**config.mk**
```make
export PLATFORM = ihp-sg13g2
export DESIGN_NAME = sum_of_squares_acc
export DESIGN_NICKNAME = d
export VERILOG_FILES = /design/src/rtl/sum_of_squares_pkg.sv /design/src/rtl/sq_sat_add.sv /design/src/rtl/sum_of_squares_acc.sv
export SDC_FILE = /design/constraint.sdc
export NUM_CORES = 1
export LEC_CHECK = 0
export BUFFER_PORTS_ARGS = -buffer_cell sg13g2_buf_2
export CAP_MARGIN = 10
export CORE_ASPECT_RATIO = 0.7
export CORE_MARGIN = 20
export CORE_UTILIZATION = 45
export CTS_CLUSTER_SIZE = 5
export DETAILED_ROUTE_END_ITERATION = 7
export PLACE_DENSITY = 0.73
export SLEW_MARGIN = 30
export SYNTH_ARGS = -nofsm -noshare
export SYNTH_HDL_FRONTEND = slang
export SYNTH_SLANG_ARGS = --single-unit
```
**constraint.sdc**
```tcl
create_clock -name clk -period 3.6 [get_ports clk]
set_input_delay 0.54 -clock clk [delete_from_list [all_inputs] [get_ports clk]]
set_output_delay 0.54 -clock clk [all_outputs]
set_load 0.01 [all_outputs]
```
**src/rtl/sum_of_squares_pkg.sv**
```systemverilog
// Shared types and constants for the sum-of-squares frame accumulator.
//   sq_acc_state_t : FSM state encoding (IDLE, ACCUM, HOLD)
//   SQ_W           : width of an incoming square sample
//   SQ_MAX         : largest square the 3-bit generator can produce (7*7)
package sum_of_squares_pkg;

  localparam int unsigned SQ_W   = 6;
  localparam int unsigned SQ_MAX = 49;

  typedef enum logic [1:0] {
    IDLE,
    ACCUM,
    HOLD
  } sq_acc_state_t;

endpackage

```
**src/rtl/sq_sat_add.sv**
```systemverilog
// Combinational ACC_W-bit adder: acc + zero-extended in_sq.
// Optional feature macro: SUM_OF_SQUARES_SAT_EN
//   defined   : result clamps at 2**ACC_W-1, ovf flags a clamped add
//   undefined : result wraps modulo 2**ACC_W, ovf is always 0
// Ports:
//   acc  in  ACC_W  current accumulator value
//   sq   in  SQ_W   sample to add
//   sum  out ACC_W  addition result
//   ovf  out 1      this addition overflowed (saturating build only)
module sq_sat_add
  import sum_of_squares_pkg::*;
#(
  parameter int unsigned ACC_W = 10
) (
  input  logic [ACC_W-1:0] acc,
  input  logic [SQ_W-1:0]  sq,
  output logic [ACC_W-1:0] sum,
  output logic             ovf
);

`ifdef SUM_OF_SQUARES_SAT_EN
  logic [ACC_W:0] full;

  always_comb begin
    full = {1'b0, acc} + (ACC_W + 1)'(sq);
    ovf  = full[ACC_W];
    sum  = ovf ? {ACC_W{1'b1}} : full[ACC_W-1:0];
  end
`else
  always_comb begin
    sum = acc + ACC_W'(sq);
    ovf = 1'b0;
  end
`endif

endmodule

```
**src/rtl/sum_of_squares_acc.sv**
```systemverilog
// Frame accumulator for 6-bit squares: sums FRAME_LEN accepted samples, tracks
// the frame maximum and holds the result until the consumer takes it.
// Optional feature macro: SUM_OF_SQUARES_SAT_EN (saturating add + sticky ovf).
// Ports:
//   clk, rst_n            clock, asynchronous active-low reset
//   flush                 synchronous frame abort (ignored while holding a result)
//   in_valid/in_ready     sample handshake, in_sq carries the square
//   out_valid/out_ready   result handshake
//   out_sum/out_max/out_ovf  frame sum, frame maximum, saturation flag
module sum_of_squares_acc
  import sum_of_squares_pkg::*;
#(
  parameter int unsigned FRAME_LEN = 8,
  parameter int unsigned ACC_W     = 10
) (
  input  logic             clk,
  input  logic             rst_n,
  input  logic             flush,
  input  logic             in_valid,
  output logic             in_ready,
  input  logic [SQ_W-1:0]  in_sq,
  output logic             out_valid,
  input  logic             out_ready,
  output logic [ACC_W-1:0] out_sum,
  output logic [SQ_W-1:0]  out_max,
  output logic             out_ovf
);

  localparam logic [7:0] LastCnt = 8'(FRAME_LEN);

  sq_acc_state_t    state_q, state_d;
  logic [ACC_W-1:0] acc_q, acc_d;
  logic [SQ_W-1:0]  max_q, max_d;
  logic [7:0]       cnt_q, cnt_d;
  logic             ovf_q, ovf_d;

  logic [ACC_W-1:0] add_sum;
  logic             add_ovf;
  logic             xfer;

  sq_sat_add #(
    .ACC_W (ACC_W)
  ) u_add (
    .acc (acc_q),
    .sq  (in_sq),
    .sum (add_sum),
    .ovf (add_ovf)
  );

  // in_ready depends only on state, never on in_valid.
  assign in_ready  = (state_q != HOLD);
  assign out_valid = (state_q == HOLD);
  assign xfer      = in_valid & in_ready;

  // Result outputs come straight from the frame registers; they cannot move in
  // HOLD because nothing but out_ready or reset changes state there.
  assign out_sum = acc_q;
  assign out_max = max_q;
  assign out_ovf = ovf_q;

  always_comb begin
    state_d = state_q;
    acc_d   = acc_q;
    max_d   = max_q;
    cnt_d   = cnt_q;
    ovf_d   = ovf_q;
    unique case (state_q)
      IDLE: begin
        if (flush) begin
          acc_d = '0;
          max_d = '0;
          cnt_d = '0;
          ovf_d = 1'b0;
        end else if (xfer) begin
          acc_d   = ACC_W'(in_sq);
          max_d   = in_sq;
          cnt_d   = 8'd1;
          ovf_d   = 1'b0;
          state_d = (LastCnt == 8'd1) ? HOLD : ACCUM;
        end
      end
      ACCUM: begin
        // Flush beats a simultaneous transfer: the sample is dropped.
        if (flush) begin
          acc_d   = '0;
          max_d   = '0;
          cnt_d   = '0;
          ovf_d   = 1'b0;
          state_d = IDLE;
        end else if (xfer) begin
          acc_d = add_sum;
          max_d = (in_sq > max_q) ? in_sq : max_q;
          cnt_d = cnt_q + 8'd1;
          ovf_d = ovf_q | add_ovf;
          if (cnt_q + 8'd1 == LastCnt) begin
            state_d = HOLD;
          end
        end
      end
      HOLD: begin
        if (out_ready) begin
          acc_d   = '0;
          max_d   = '0;
          cnt_d   = '0;
          ovf_d   = 1'b0;
          state_d = IDLE;
        end
      end
      default: state_d = IDLE;
    endcase
  end

  always_ff @(posedge clk or negedge rst_n) begin
    if (!rst_n) begin
      state_q <= IDLE;
      acc_q   <= '0;
      max_q   <= '0;
      cnt_q   <= '0;
      ovf_q   <= 1'b0;
    end else begin
      state_q <= state_d;
      acc_q   <= acc_d;
      max_q   <= max_d;
      cnt_q   <= cnt_d;
      ovf_q   <= ovf_d;
    end
  end

endmodule

```
Word level (Yosys, flattened, before mapping)
Index checks and enable logic that the tools add are counted.
{"block": "op_classes", "addsub": 2, "reduce_logical": 6, "n_mux": 31, "bitwise": 1, "eq_ne": 12, "magnitude_cmp": 1}
{"op": "$mux 10", "n": 5}
{"op": "$mux 8", "n": 5}
{"op": "$mux 6", "n": 6}
{"op": "$pmux 10 s3", "n": 1}
{"op": "$pmux 8 s3", "n": 1}
{"op": "$pmux 6 s3", "n": 1}
{"op": "$mux 2", "n": 6}
{"op": "$ne 3x3->1 const B", "n": 4}
{"op": "$add 10x6->10", "n": 1}
{"op": "$reduce_and 5->1", "n": 2}
{"op": "$add 8x1->8 const B", "n": 1}
{"op": "$eq 8x4->1 const B", "n": 1}
{"op": "$ne 2x2->1 const B", "n": 4}
{"op": "$reduce_and 4->1", "n": 2}
{"op": "$gt 6x6->1", "n": 1}
{"op": "$pmux 2 s3", "n": 1}
{"op": "$mux 1", "n": 4}
{"op": "$pmux 1 s3", "n": 1}
{"op": "$reduce_bool 3->1", "n": 1}
{"op": "$eq 2x1->1 const B", "n": 1}
{"op": "$eq 2x2->1 const B", "n": 1}
{"op": "$logic_not 2->1", "n": 1}
{"op": "$ne 2x1->1 const B", "n": 1}
{"op": "$and 1x1->1", "n": 1}
{"block": "totals", "reg_bits": 27, "inputBits": 11, "output_inout_bits": 19, "wordCells": 58}

Logic depth before layout (Yosys ltp)
Gate-level depths: netlist of run 1.
{"block": "logic_depth", "depth_word": 6, "depth_mapped": 9, "depth_no_buf": 8}

By module
From an unflattened synthesis of run 1, not the netlist that was laid out.
{"block": "hier_totals", "hier_cells": 206, "hier_area_um2": 3087.7}
{"mod": "sum_of_squares_acc", "seq_area_each_um2": 1322.7, "instances": 1, "cells_per_inst": 151, "area_each_um2": 2496.2}
{"mod": "sq_sat_add", "seq_area_each_um2": 0.0, "instances": 1, "cells_per_inst": 55, "area_each_um2": 591.5}

Worst setup path after synthesis of run 1
Ideal clock, no wire load.
{"block": "synth_timing", "kind": "input port to flip-flop", "from": "input port in_sq[0]", "to": "register acc_q[8], in the netlist out_sum[8]", "arrival_time_ns": 1.454, "path_stages": 8, "n_path_buf": 0, "path_slack_ns": 2.029, "setup_time_ns": 0.117, "cell_sequence": "a21o_1 -> a221oi_1 -> or2_2 -> a221oi_1 -> a21o_1 -> nand3_1 -> xnor2_1 -> and2_1"}
{"block": "synth_between", "elab_chain_len": 4}
{"element": "from (decl)", "line_no": "sum_of_squares_acc.sv:21", "text": "input logic [SQ_W-1:0] in_sq,"}
{"element": "$add 10x6->10", "line_no": "sq_sat_add.sv:31", "text": "sum = acc + ACC_W'(sq);"}
{"element": "$mux 10", "line_no": "sum_of_squares_acc.sv:90", "text": "end else if (xfer) begin"}
{"element": "$mux 10", "line_no": "sum_of_squares_acc.sv:84", "text": "if (flush) begin"}
{"element": "$pmux 10 s3", "line_no": "sum_of_squares_acc.sv:67", "text": "unique case (state_q)"}
{"element": "to (signal assigned)", "line_no": "sum_of_squares_acc.sv:116", "text": "acc_q <= '0;"}
{"element": "to (signal assigned)", "line_no": "sum_of_squares_acc.sv:122", "text": "acc_q <= acc_d;"}
{"element": "to (decl)", "line_no": "sum_of_squares_acc.sv:32", "text": "logic [ACC_W-1:0] acc_q, acc_d;"}
Every way passes these cells. The select of a mux whose other input is x is not followed.
A chain may end at the register's enable or synchronous reset.

Worst setup path in the final report of run 1
Ends and elaborated chain as after synthesis.

==> flow_summary.toml, run 1 <==
[clocking]
postCtsSetupRepairBufs = 0
cts_sinks = 26
cts_resized = 0
ctsHoldBuffers = 0
clock_latency_ps = 200
htree_levels = 2
clockBufferDepth = 2
clk_pin_slew_ps = 50
cts_tree = "built"
numCtsBuffers = 5
clockRootBuffer = "buf_4"

[drt]
routed_wl_mm = 6.17
final_antenna_net_count = 0
drtIter0Drc = 103
vias = 1622
drc = 0
avgViaCountPerCell = 6.41
wl_per_cell_um = 24.4
dr.pass1.iters = 6

[place]
place_hpwl_mm = 4.74
gp_congestion = 0.522
portBuffers = 28

[setup_path]
start_kind = "input pin"
cp.arrival_ps = 1720
cp.required_ps = 3690
critical_path_depth = 9
crit_slowest_cell = "a221oi_1"
path_buf_inv = 1
endpoint_kind = "flip-flop"
crit_path_max_fanout = 7
cpLargestDelayFamily = "compound AO/OA/AOI/OAI gates"
path_cells = "buf_2, a21o_1, a221oi_1, or2_2, a221oi_1, a21o_1, nand3_1, xnor2_1, and2_1"
slowest_delay_ps = 270
worstRegToRegCells = 7
critical_path_class = "input pin to flip-flop"

[timing]
tns_ps = 0
period_share = 0.452
setup_viol = 0
rsz0062_at_grt = "false"
relSlewSlack = 0.854
hold_viol_final = 0
drv_fanout = 0
whs_ps = 307
clock_skew_ps = 6.07
period_minus_slack_ps = 1630
drv_slew = 0
max_clock_freq_mhz = 614
tightest_slew_ps = 366

[floorplan]
core_um2 = 6260
rows = 17
taps = 0
die_h_um = 108
dieWidth_um = 138
start_util = 0.480
io-pin-count = 30
dieArea_um2 = 14900

[pwr]
power_frac_seq = 0.593
switching_share = 0.269
pwr-share-clk = 0.162
p_leak_nw = 194
irDropWorstVdd_mv = 2.05
combPwrFrac = 0.245
power_density_nw_per_um2 = 228
p_switching_mw = 0.206
internal_power_mw = 0.558

[synthesis]
ys.flop_type = "dfrbpq_1"
synth-xor-area-share = 0.0242
syn_area_um2 = 3000
synth.net_count = 226
synth.ff_latch_count = 26
yosys_warnings = 1
netlist_instances = 215
synth_compound_area_frac = 0.246
ys_seq_area_frac = 0.424
synth_simple_gate_area_share = 0.242
yosys-mux-area-fraction = 0.0181
synth_comb_area_leader = "compound AO/OA/AOI/OAI gates"
syn_avg_cell_area_um2 = 14.0
ys_types = 26

[outcome]
status = "finished, final reports clean"

[global_routing]
grt_max_degree = 9
overflow = 0
grtUsageTotal = 0.0584
antenna_found_initial = 0
grt_pass1_vias = 1621
grt_first_pass_wirelength_mm = 10.1

[final_layout]
n_fill_cell = 374
drive_above_1_share = 0.142
nNetsFinal = 264
area_growth_syn_to_layout_pct = 11.8
num_antenna_cells = 0

[flow_run]
cap_violations = 0

[hold_path]
hold_path_class = "flip-flop to flip-flop"
min_path_cells = 1
## Yosys cell counts, types with 6 or more instances
cell      instances  area [um^2]
a21o_1           10          127
a21oi_1          17          154
a22oi_1           9         97.6
dfrbpq_1         26         1270
inv_1            12         65.3
nand2_1          26          189
nand3_1          13          118
nor2_1           17          123
nor2b_1           6         54.4
o21ai_1          35          318
## routing by layer
metal / share of wire / GRT usage / wire [um] / up-vias
Metal3: 0.49 / 0.100 / 2990 / 28
Metal2: 0.50 / 0.137 / 3060 / 749
Metal4: 0.018 / 0 / 112 / 0
Metal5: 0 / 0 / 0 / -
Metal1: - / - / - / 845
## sequential cells by signal, indices dropped and copies added, names as in the netlist
| name | cells |
|---|---|
| state_q | 2 |
| out_max | 6 |
| cnt_q | 8 |
| out_sum | 10 |
## power groups by stage
| stage | clock [mW] | combinational, mW | sequential [mW] |
|---|---|---|---|
| after floorplan | 0 | 0.120 | 0.460 |
| after global placement | 0 | 0.183 | 0.458 |
| after detailed placement | 0 | 0.186 | 0.459 |
| after CTS | 0.125 | 0.187 | 0.453 |
| after global routing | 0.135 | 0.211 | 0.456 |
| final | 0.123 | 0.187 | 0.453 |
## cells by family after synthesis
family | Yosys count
multiplexers | 3
buffers and inverters | 20
AND/OR/NAND/NOR | 86
XOR/XNOR | 5
flip-flops | 26
other | 1
AO/OA/AOI/OAI | 74
## placed cells by master, fill, tap and decap left out, types with 4 or more instances in the layout
cell type  netlist  layout
o21ai_1         35      35
nor2b_1          6       6
xnor2_1          5       5
buf_2            3      28
nor2_1          17      17
nand2_1         26      26
inv_1           12      14
a22oi_1          9       9
a21oi_1         17      17
a21o_1          10      10
nand3_1         13      13
dfrbpq_1        26      26
nor3_1           5       5
and3_1           4       4
buf_4            0       5
and2_1           5       5
buf_1            4      10
nand2b_1         5       5
## area by class of cell
class	count	area, um^2	share of cell area
multi-input combinational	168	1590	0.475
clock buffer	5	72.6	0.0216
tie	1	7.26	0.00216
inverter	13	72.6	0.0216
timing repair buffer	38	327	0.0972
sequential	26	1270	0.379
clock inverter	2	10.9	0.00324
## worst register-to-register path, stage delays in order, from the launching register on
cell and delay [ps]:
dfrbpq_1 260, nand3b_1 190, o21ai_1 180, buf_1 230
nand2_1 270, nand2_1 90, nor2_1 50, a21o_1 120
## metrics by stage
stage          instances   util  instance area, um^2  total power, mW  setup WS (ps)
2_1_floorplan        215      -                 3000            0.579           2030
3_3_place_gp         246  0.523                 3270            0.641           1790
3_5_place_dp         246  0.523                 3270            0.645           1780
4_1_cts              253  0.536                 3360            0.765           1980
5_1_grt              253  0.536                 3360            0.802           1820
6_report             253  0.536                 3360            0.764           1970
## worst paths after layout
kind	from	end	slack, ps
hold reg to reg	cnt_q[2]	cnt_q[2]	310
hold / removal	cnt_q[2]	cnt_q[2]	310
max in group asynchronous	rst_n	cnt_q[7]	2500
setup reg to reg	state_q[0]	out_max[0]	2110
setup / recovery	in_sq[0]	out_sum[8]	1970
min in group asynchronous	rst_n	out_sum[1]	570
No activity file was read; power rests on OpenSTA's default activity.
==> run 2: changes to the inputs <==
Settings changed: ABC_AREA from default to 1, PLACE_DENSITY 0.73 to 0.77.
Clock period 3.6 ns to 1.4 ns, I/O delays scaled along.
==> run 2 against run 1 <==
Effect of this change: sequential power rose to 3.3 times the previous value; critical path type is now flip-flop to flip-flop; sequential share of layout area is 1.5 points higher; critical path depth increased by 4; clock power rose by 130%; first-iteration DRC count shrank 21%; worst setup slack worse by 1900 ps; synthesized cell count shrank 5.1%.
==> flow_summary.toml, run 2 <==
[floorplan]
taps = 0
io-pin-count = 30
die_h_um = 106
dieArea_um2 = 14300
core_um2 = 5690
dieWidth_um = 135
rows = 16
start_util = 0.496

[timing]
tightest_slew_ps = 214
hold_viol_final = 0
whs_ps = 217
max_clock_freq_mhz = 781
relSlewSlack = 0.915
period_share = 0.915
setup_ws_ps = 119
period_minus_slack_ps = 1280
drv_slew = 0
clock_skew_ps = 2.72
setup_viol = 0
drv_fanout = 0

[synthesis]
synthTopCellsByCount = "27 x inv_1, 26 x dfrbpq_1, 21 x nor2_1, 20 x nand2_1, 20 x o21ai_1"
netlist_instances = 204
yosys-mux-area-fraction = 0
ys.flop_type = "dfrbpq_1"
synth-xor-area-share = 0.0206
ys_seq_area_frac = 0.451
syn_area_um2 = 2830
synth.ff_latch_count = 26
synth_top_cell_area_share = 0.451
synth_compound_area_frac = 0.157
synth_comb_area_leader = "simple AND/OR/NAND/NOR gates"
synth_top_area_cell = "dfrbpq_1"
yosysMostFrequentCell = "inv_1"
yosys-top-cells-area = "dfrbpq_1 45%, o21ai_1 6.4%, nor2_1 5.4%, inv_1 5.2%, nand2_1 5.1%"
synth.net_count = 215
yosys_warnings = 1
syn_avg_cell_area_um2 = 13.8
ys_types = 26
synth_simple_gate_area_share = 0.285

[setup_path]
worstRegToRegCells = 13
critical_path_class = "flip-flop to flip-flop"
cp.arrival_ps = 1360
crit_path_max_fanout = 4
reg2reg_from = "out_sum[0]"
start_kind = "flip-flop"
reg2reg_to = "out_sum[9]"
cp.required_ps = 1480
reg2reg_slack_ps = 120
endpoint_kind = "flip-flop"

[global_routing]
grt_pass1_vias = 1495
overflow = 0
grt_max_degree = 9
grtUsageTotal = 0.0552
grt_first_pass_wirelength_mm = 8.84
antenna_found_initial = 0

[final_layout]
instances_no_fill = 252
nNetsFinal = 263
layout_common_cells = "29 x inv_1, 29 x buf_2, 23 x dfrbpq_1, 21 x nor2_1, 20 x o21ai_1"
num_antenna_cells = 0
area_growth_syn_to_layout_pct = 15.0
final_area_um2 = 3250
drive_above_1_share = 0.238
final_util = 0.571
largest_reg_flops = 10

[drt]
avgViaCountPerCell = 5.57
drc = 0
drtIter0Drc = 81
vias = 1404
final_antenna_net_count = 0
wl_per_cell_um = 21.3
dr.pass1.iters = 4
metal2_length_mm = 2.68
wl_metal3_mm = 2.58
metal4WireLength_um = 95
routed_wl_mm = 5.36

[pwr]
pwr-share-clk = 0.102
switching_share = 0.328
p_switching_mw = 0.931
irDropWorstVdd_mv = 5.68
internal_power_mw = 1.90
power_frac_seq = 0.523
p_leak_nw = 168
combPwrFrac = 0.375
power_density_nw_per_um2 = 873

[place]
gp_congestion = 0.490
place_area_um2 = 3120
pre_cts_ws_ps = 72.1
dp.cells = 241
place_hpwl_mm = 4.32
portBuffers = 28

[outcome]
status = "finished, final reports clean"

[clocking]
clock_latency_ps = 190
numCtsBuffers = 5
htree_levels = 2
clk_pin_slew_ps = 50
clockRootBuffer = "buf_4"
cts_tree = "built"
clockBufferDepth = 2
cts_sinks = 26

[hold_path]
min_path_cells = 3
hold_path_class = "input pin to flip-flop"
hold_end = "out_max[1]"
hold_start = "in_sq[1]"

[flow_run]
cap_violations = 0
==> run 2: cell count changes after synthesis, sizes merged, moves of 7 or more <==
cell,previous run,this run
inv,13,31
nor3,5,12
a21o,10,1
nor2,17,26
o21ai,35,20
==> run 2: layout make-up <==
type	instances	area, um^2
fill	321	2440
tie	1	7.26
inverter	31	187
sequential	26	1280
clock buffer	5	72.6
timing repair buffer	45	379
clock inverter	2	10.9
multi-input combinational	142	1310
==> run 2: worst max-delay path by stage <==
stage / start / depth (start not counted) / to / slack, ps
after floorplan: state_q[1] / 12 / out_max[0] / 230
after global placement: in_sq[0] / 14 / out_sum[9] / 130
after detailed placement: in_sq[0] / 14 / out_sum[9] / 70
after CTS: cnt_q[0] / 10 / state_q[1] / 100
after global routing: cnt_q[1] / 10 / state_q[1] / -10
final: out_sum[0] / 13 / out_sum[9] / 120
==> run 2: cells by family (layout without fill, tap and decap cells) <==
family / Yosys count / count (layout)
buf+inv: 35 / 83
compound gates: 46 / 46
simple gates: 92 / 92
other cells: 1 / 1
xor+xnor: 4 / 4
flops: 26 / 26
==> run 2: routing by layer <==
metal   share of wire  global-route usage  up-vias
Metal3           0.48              0.0955       20
Metal2           0.50               0.130      600
Metal1              -                   -      784
Metal5              0                   0        -
Metal4          0.018                   0        0
==> run 2: critical path, stage by stage (launching register included) <==
cell and delay (ps):
dfrbpq_2 210, nand2_2 70, o21ai_1 150, nand2_1 100, nand2_2 60, nand2_2 50
nand2_2 50, nand2_2 60, nand3_1 70, nand3_1 130, nor2b_2 90, nand2_2 50
nand2_1 40, nor2b_1 30
==> run 2: power groups by stage <==
stage          combinational, mW  clock, mW  sequential, mW
2_1_floorplan              0.694          0            1.49
3_3_place_gp                1.03          0            1.48
3_5_place_dp                1.04          0            1.49
4_1_cts                     1.05      0.304            1.47
5_1_grt                     1.21      0.327            1.51
6_report                    1.06      0.289            1.48
==> run 2: what timing repair did <==
| action | 4_1_cts | 5_1_grt |
|---|---|---|
| endpoints found under the setup margin | 0 | 6 |
| setup buffers | 0 | 4 |
| resized for setup | 0 | 5 |
| hold buffers | 0 | 0 |
==> run 2: through the flow <==
step           total power, mW  TNS, ps
5_1_grt                   3.04    -23.3
6_report                  2.84        0
3_3_place_gp              2.51        0
4_1_cts                   2.83        0
3_5_place_dp              2.53        0
2_1_floorplan             2.19        0
==> run 3: changes to the inputs <==
==> constraint.sdc (replaced) <==
create_clock -name clk -period 1.4 [get_ports clk]
set_input_delay 0.28 -clock clk [delete_from_list [all_inputs] [get_ports clk]]
set_output_delay 0.28 -clock clk [all_outputs]
set_load 0.01 [all_outputs]
==> run 3 against run 2 <==
Effect of this change: die area is the same; flip-flop and latch count stayed put; cell area rose by 0.50%; non-clock buffer count increased by 2; first-iteration DRC count increased by 8.6%; clock skew hardly changed; worst setup slack improved by 26 ps; sequential power barely moved; global-route usage is 0.065 points lower; via count up 3.3%; largest power group unchanged.
==> flow_summary.toml, run 3 (synthesis gave the netlist of run 2 again) <==
[outcome]
status = "finished, final reports clean"

[clocking]
cts_sinks = 26
htree_levels = 2
numCtsBuffers = 5
clk_pin_slew_ps = 50
postCtsSetupRepairBufs = 0
cts_tree = "built"
clockBufferDepth = 2
ctsHoldBuffers = 0
clockRootBuffer = "buf_4"
cts_resized = 0
clock_latency_ps = 190

[setup_path]
path_cells = "nand2_2, o21ai_1, nand2_1, nand2_2, nand2_2, nand2_2, nand2_2, nand3_1, nand2_1, nor2b_1, o21ai_1, nor2_1"
cp_common_cell = "nand2_2"
path_buf_inv = 0
cp.required_ps = 1470
cpLargestDelayFamily = "simple AND/OR/NAND/NOR gates"
crit_slowest_cell = "dfrbpq_1"
endpoint_kind = "flip-flop"
slowest_delay_ps = 250
start_kind = "flip-flop"
crit_path_max_fanout = 4
critical_path_class = "flip-flop to flip-flop"
cp.arrival_ps = 1330

[drt]
drc = 0
drtIter0Drc = 88
routed_wl_mm = 5.35
vias = 1450
wl_per_cell_um = 21.1
avgViaCountPerCell = 5.71
dr.pass1.iters = 4
final_antenna_net_count = 0

[pwr]
p_switching_mw = 0.943
internal_power_mw = 1.91
pwr-share-clk = 0.103
power_density_nw_per_um2 = 875
p_leak_nw = 166
fin_total_pwr_mw = 2.86
power_frac_seq = 0.515
combPwrFrac = 0.382
irDropWorstVdd_mv = 6.36
switching_share = 0.330

[final_layout]
final_util = 0.574
layout_common_cells = "29 x inv_1, 28 x buf_2, 26 x dfrbpq_1, 21 x nor2_1"
instances_no_fill = 254
largest_reg_flops = 10
area_growth_syn_to_layout_pct = 15.5
drive_above_1_share = 0.217
num_antenna_cells = 0
final_common_cell = "inv_1"
nNetsFinal = 265

[timing]
setup_ws_ps = 145
drv_slew = 0
max_clock_freq_mhz = 797
relSlewSlack = 0.915
setup_viol = 0
period_share = 0.896
period_minus_slack_ps = 1250
hold_viol_final = 0
rsz0062_at_grt = "false"
clock_skew_ps = 2.94
tightest_slew_ps = 212
drv_fanout = 0
tns_ps = 0

[global_routing]
metal4_usage = 0
grt_max_degree = 9
metal2_usage = 0.119
grt_first_pass_wirelength_mm = 8.78
antenna_found_initial = 0
top_usage_layer = "Metal2"
grt_pass1_vias = 1498
grtUsagemetal3 = 0.101
grtUsageTotal = 0.0546
overflow = 0

[floorplan]
dieArea_um2 = 14300
die_h_um = 106
io-pin-count = 30
core_um2 = 5690
dieWidth_um = 135
rows = 16
start_util = 0.496
taps = 0

[place]
place_hpwl_mm = 4.32
gp_congestion = 0.490
pre_cts_ws_ps = 28.9
dp.cells = 243
portBuffers = 28

[hold_path]
hold_path_class = "input pin to flip-flop"

[flow_run]
cap_violations = 0
-- run 3: worst min-delay path, cell delays in order --
cell	delay [ps]
buf_2	80
nand3_1	50
o21ai_1	40
-- run 3: area by class of cell --
| class | instances | area [um^2] |
|---|---|---|
| Clock buffer | 5 | 72.6 |
| Tie cell | 1 | 7.26 |
| Sequential cell | 26 | 1270 |
| Fill cell | 328 | 2430 |
| Timing Repair Buffer | 47 | 408 |
| Clock inverter | 2 | 10.9 |
| Inverter | 31 | 187 |
| Multi-Input combinational cell | 142 | 1300 |
-- run 3: final timing paths --
kind	start	end	slack, ps	depth (start not counted)
hold / removal	in_sq[2]	out_max[2]	280	3
setup reg to reg	out_sum[0]	out_sum[7]	150	12
hold reg to reg	cnt_q[1]	cnt_q[1]	310	2
max in group asynchronous	rst_n	out_sum[9]	780	2
min in group asynchronous	rst_n	cnt_q[6]	330	1
setup / recovery	out_sum[0]	out_sum[7]	150	12
-- run 3: per-stage QoR --
stage               hold WS (ps)  instance area (um^2)
floorplan                    279                  2830
global placement             298                  3140
detailed placement           296                  3140
CTS                          273                  3220
global route                 286                  3260
finish                       282                  3260
-- run 3: power groups by stage --
| stage | logic, mW | registers (mW) | clock network [mW] |
|---|---|---|---|
| after floorplan | 0.694 | 1.49 | 0 |
| final | 1.09 | 1.47 | 0.294 |
| after detailed placement | 1.06 | 1.48 | 0 |
| after global placement | 1.03 | 1.48 | 0 |
| after CTS | 1.06 | 1.47 | 0.306 |
| after global routing | 1.22 | 1.49 | 0.328 |
-- run 3: metal layers --
layer   routed length (um)  vias up
Metal2                2590      657
Metal4                  38        0
Metal5                   0        -
Metal3                2720       11
Metal1                   -      782
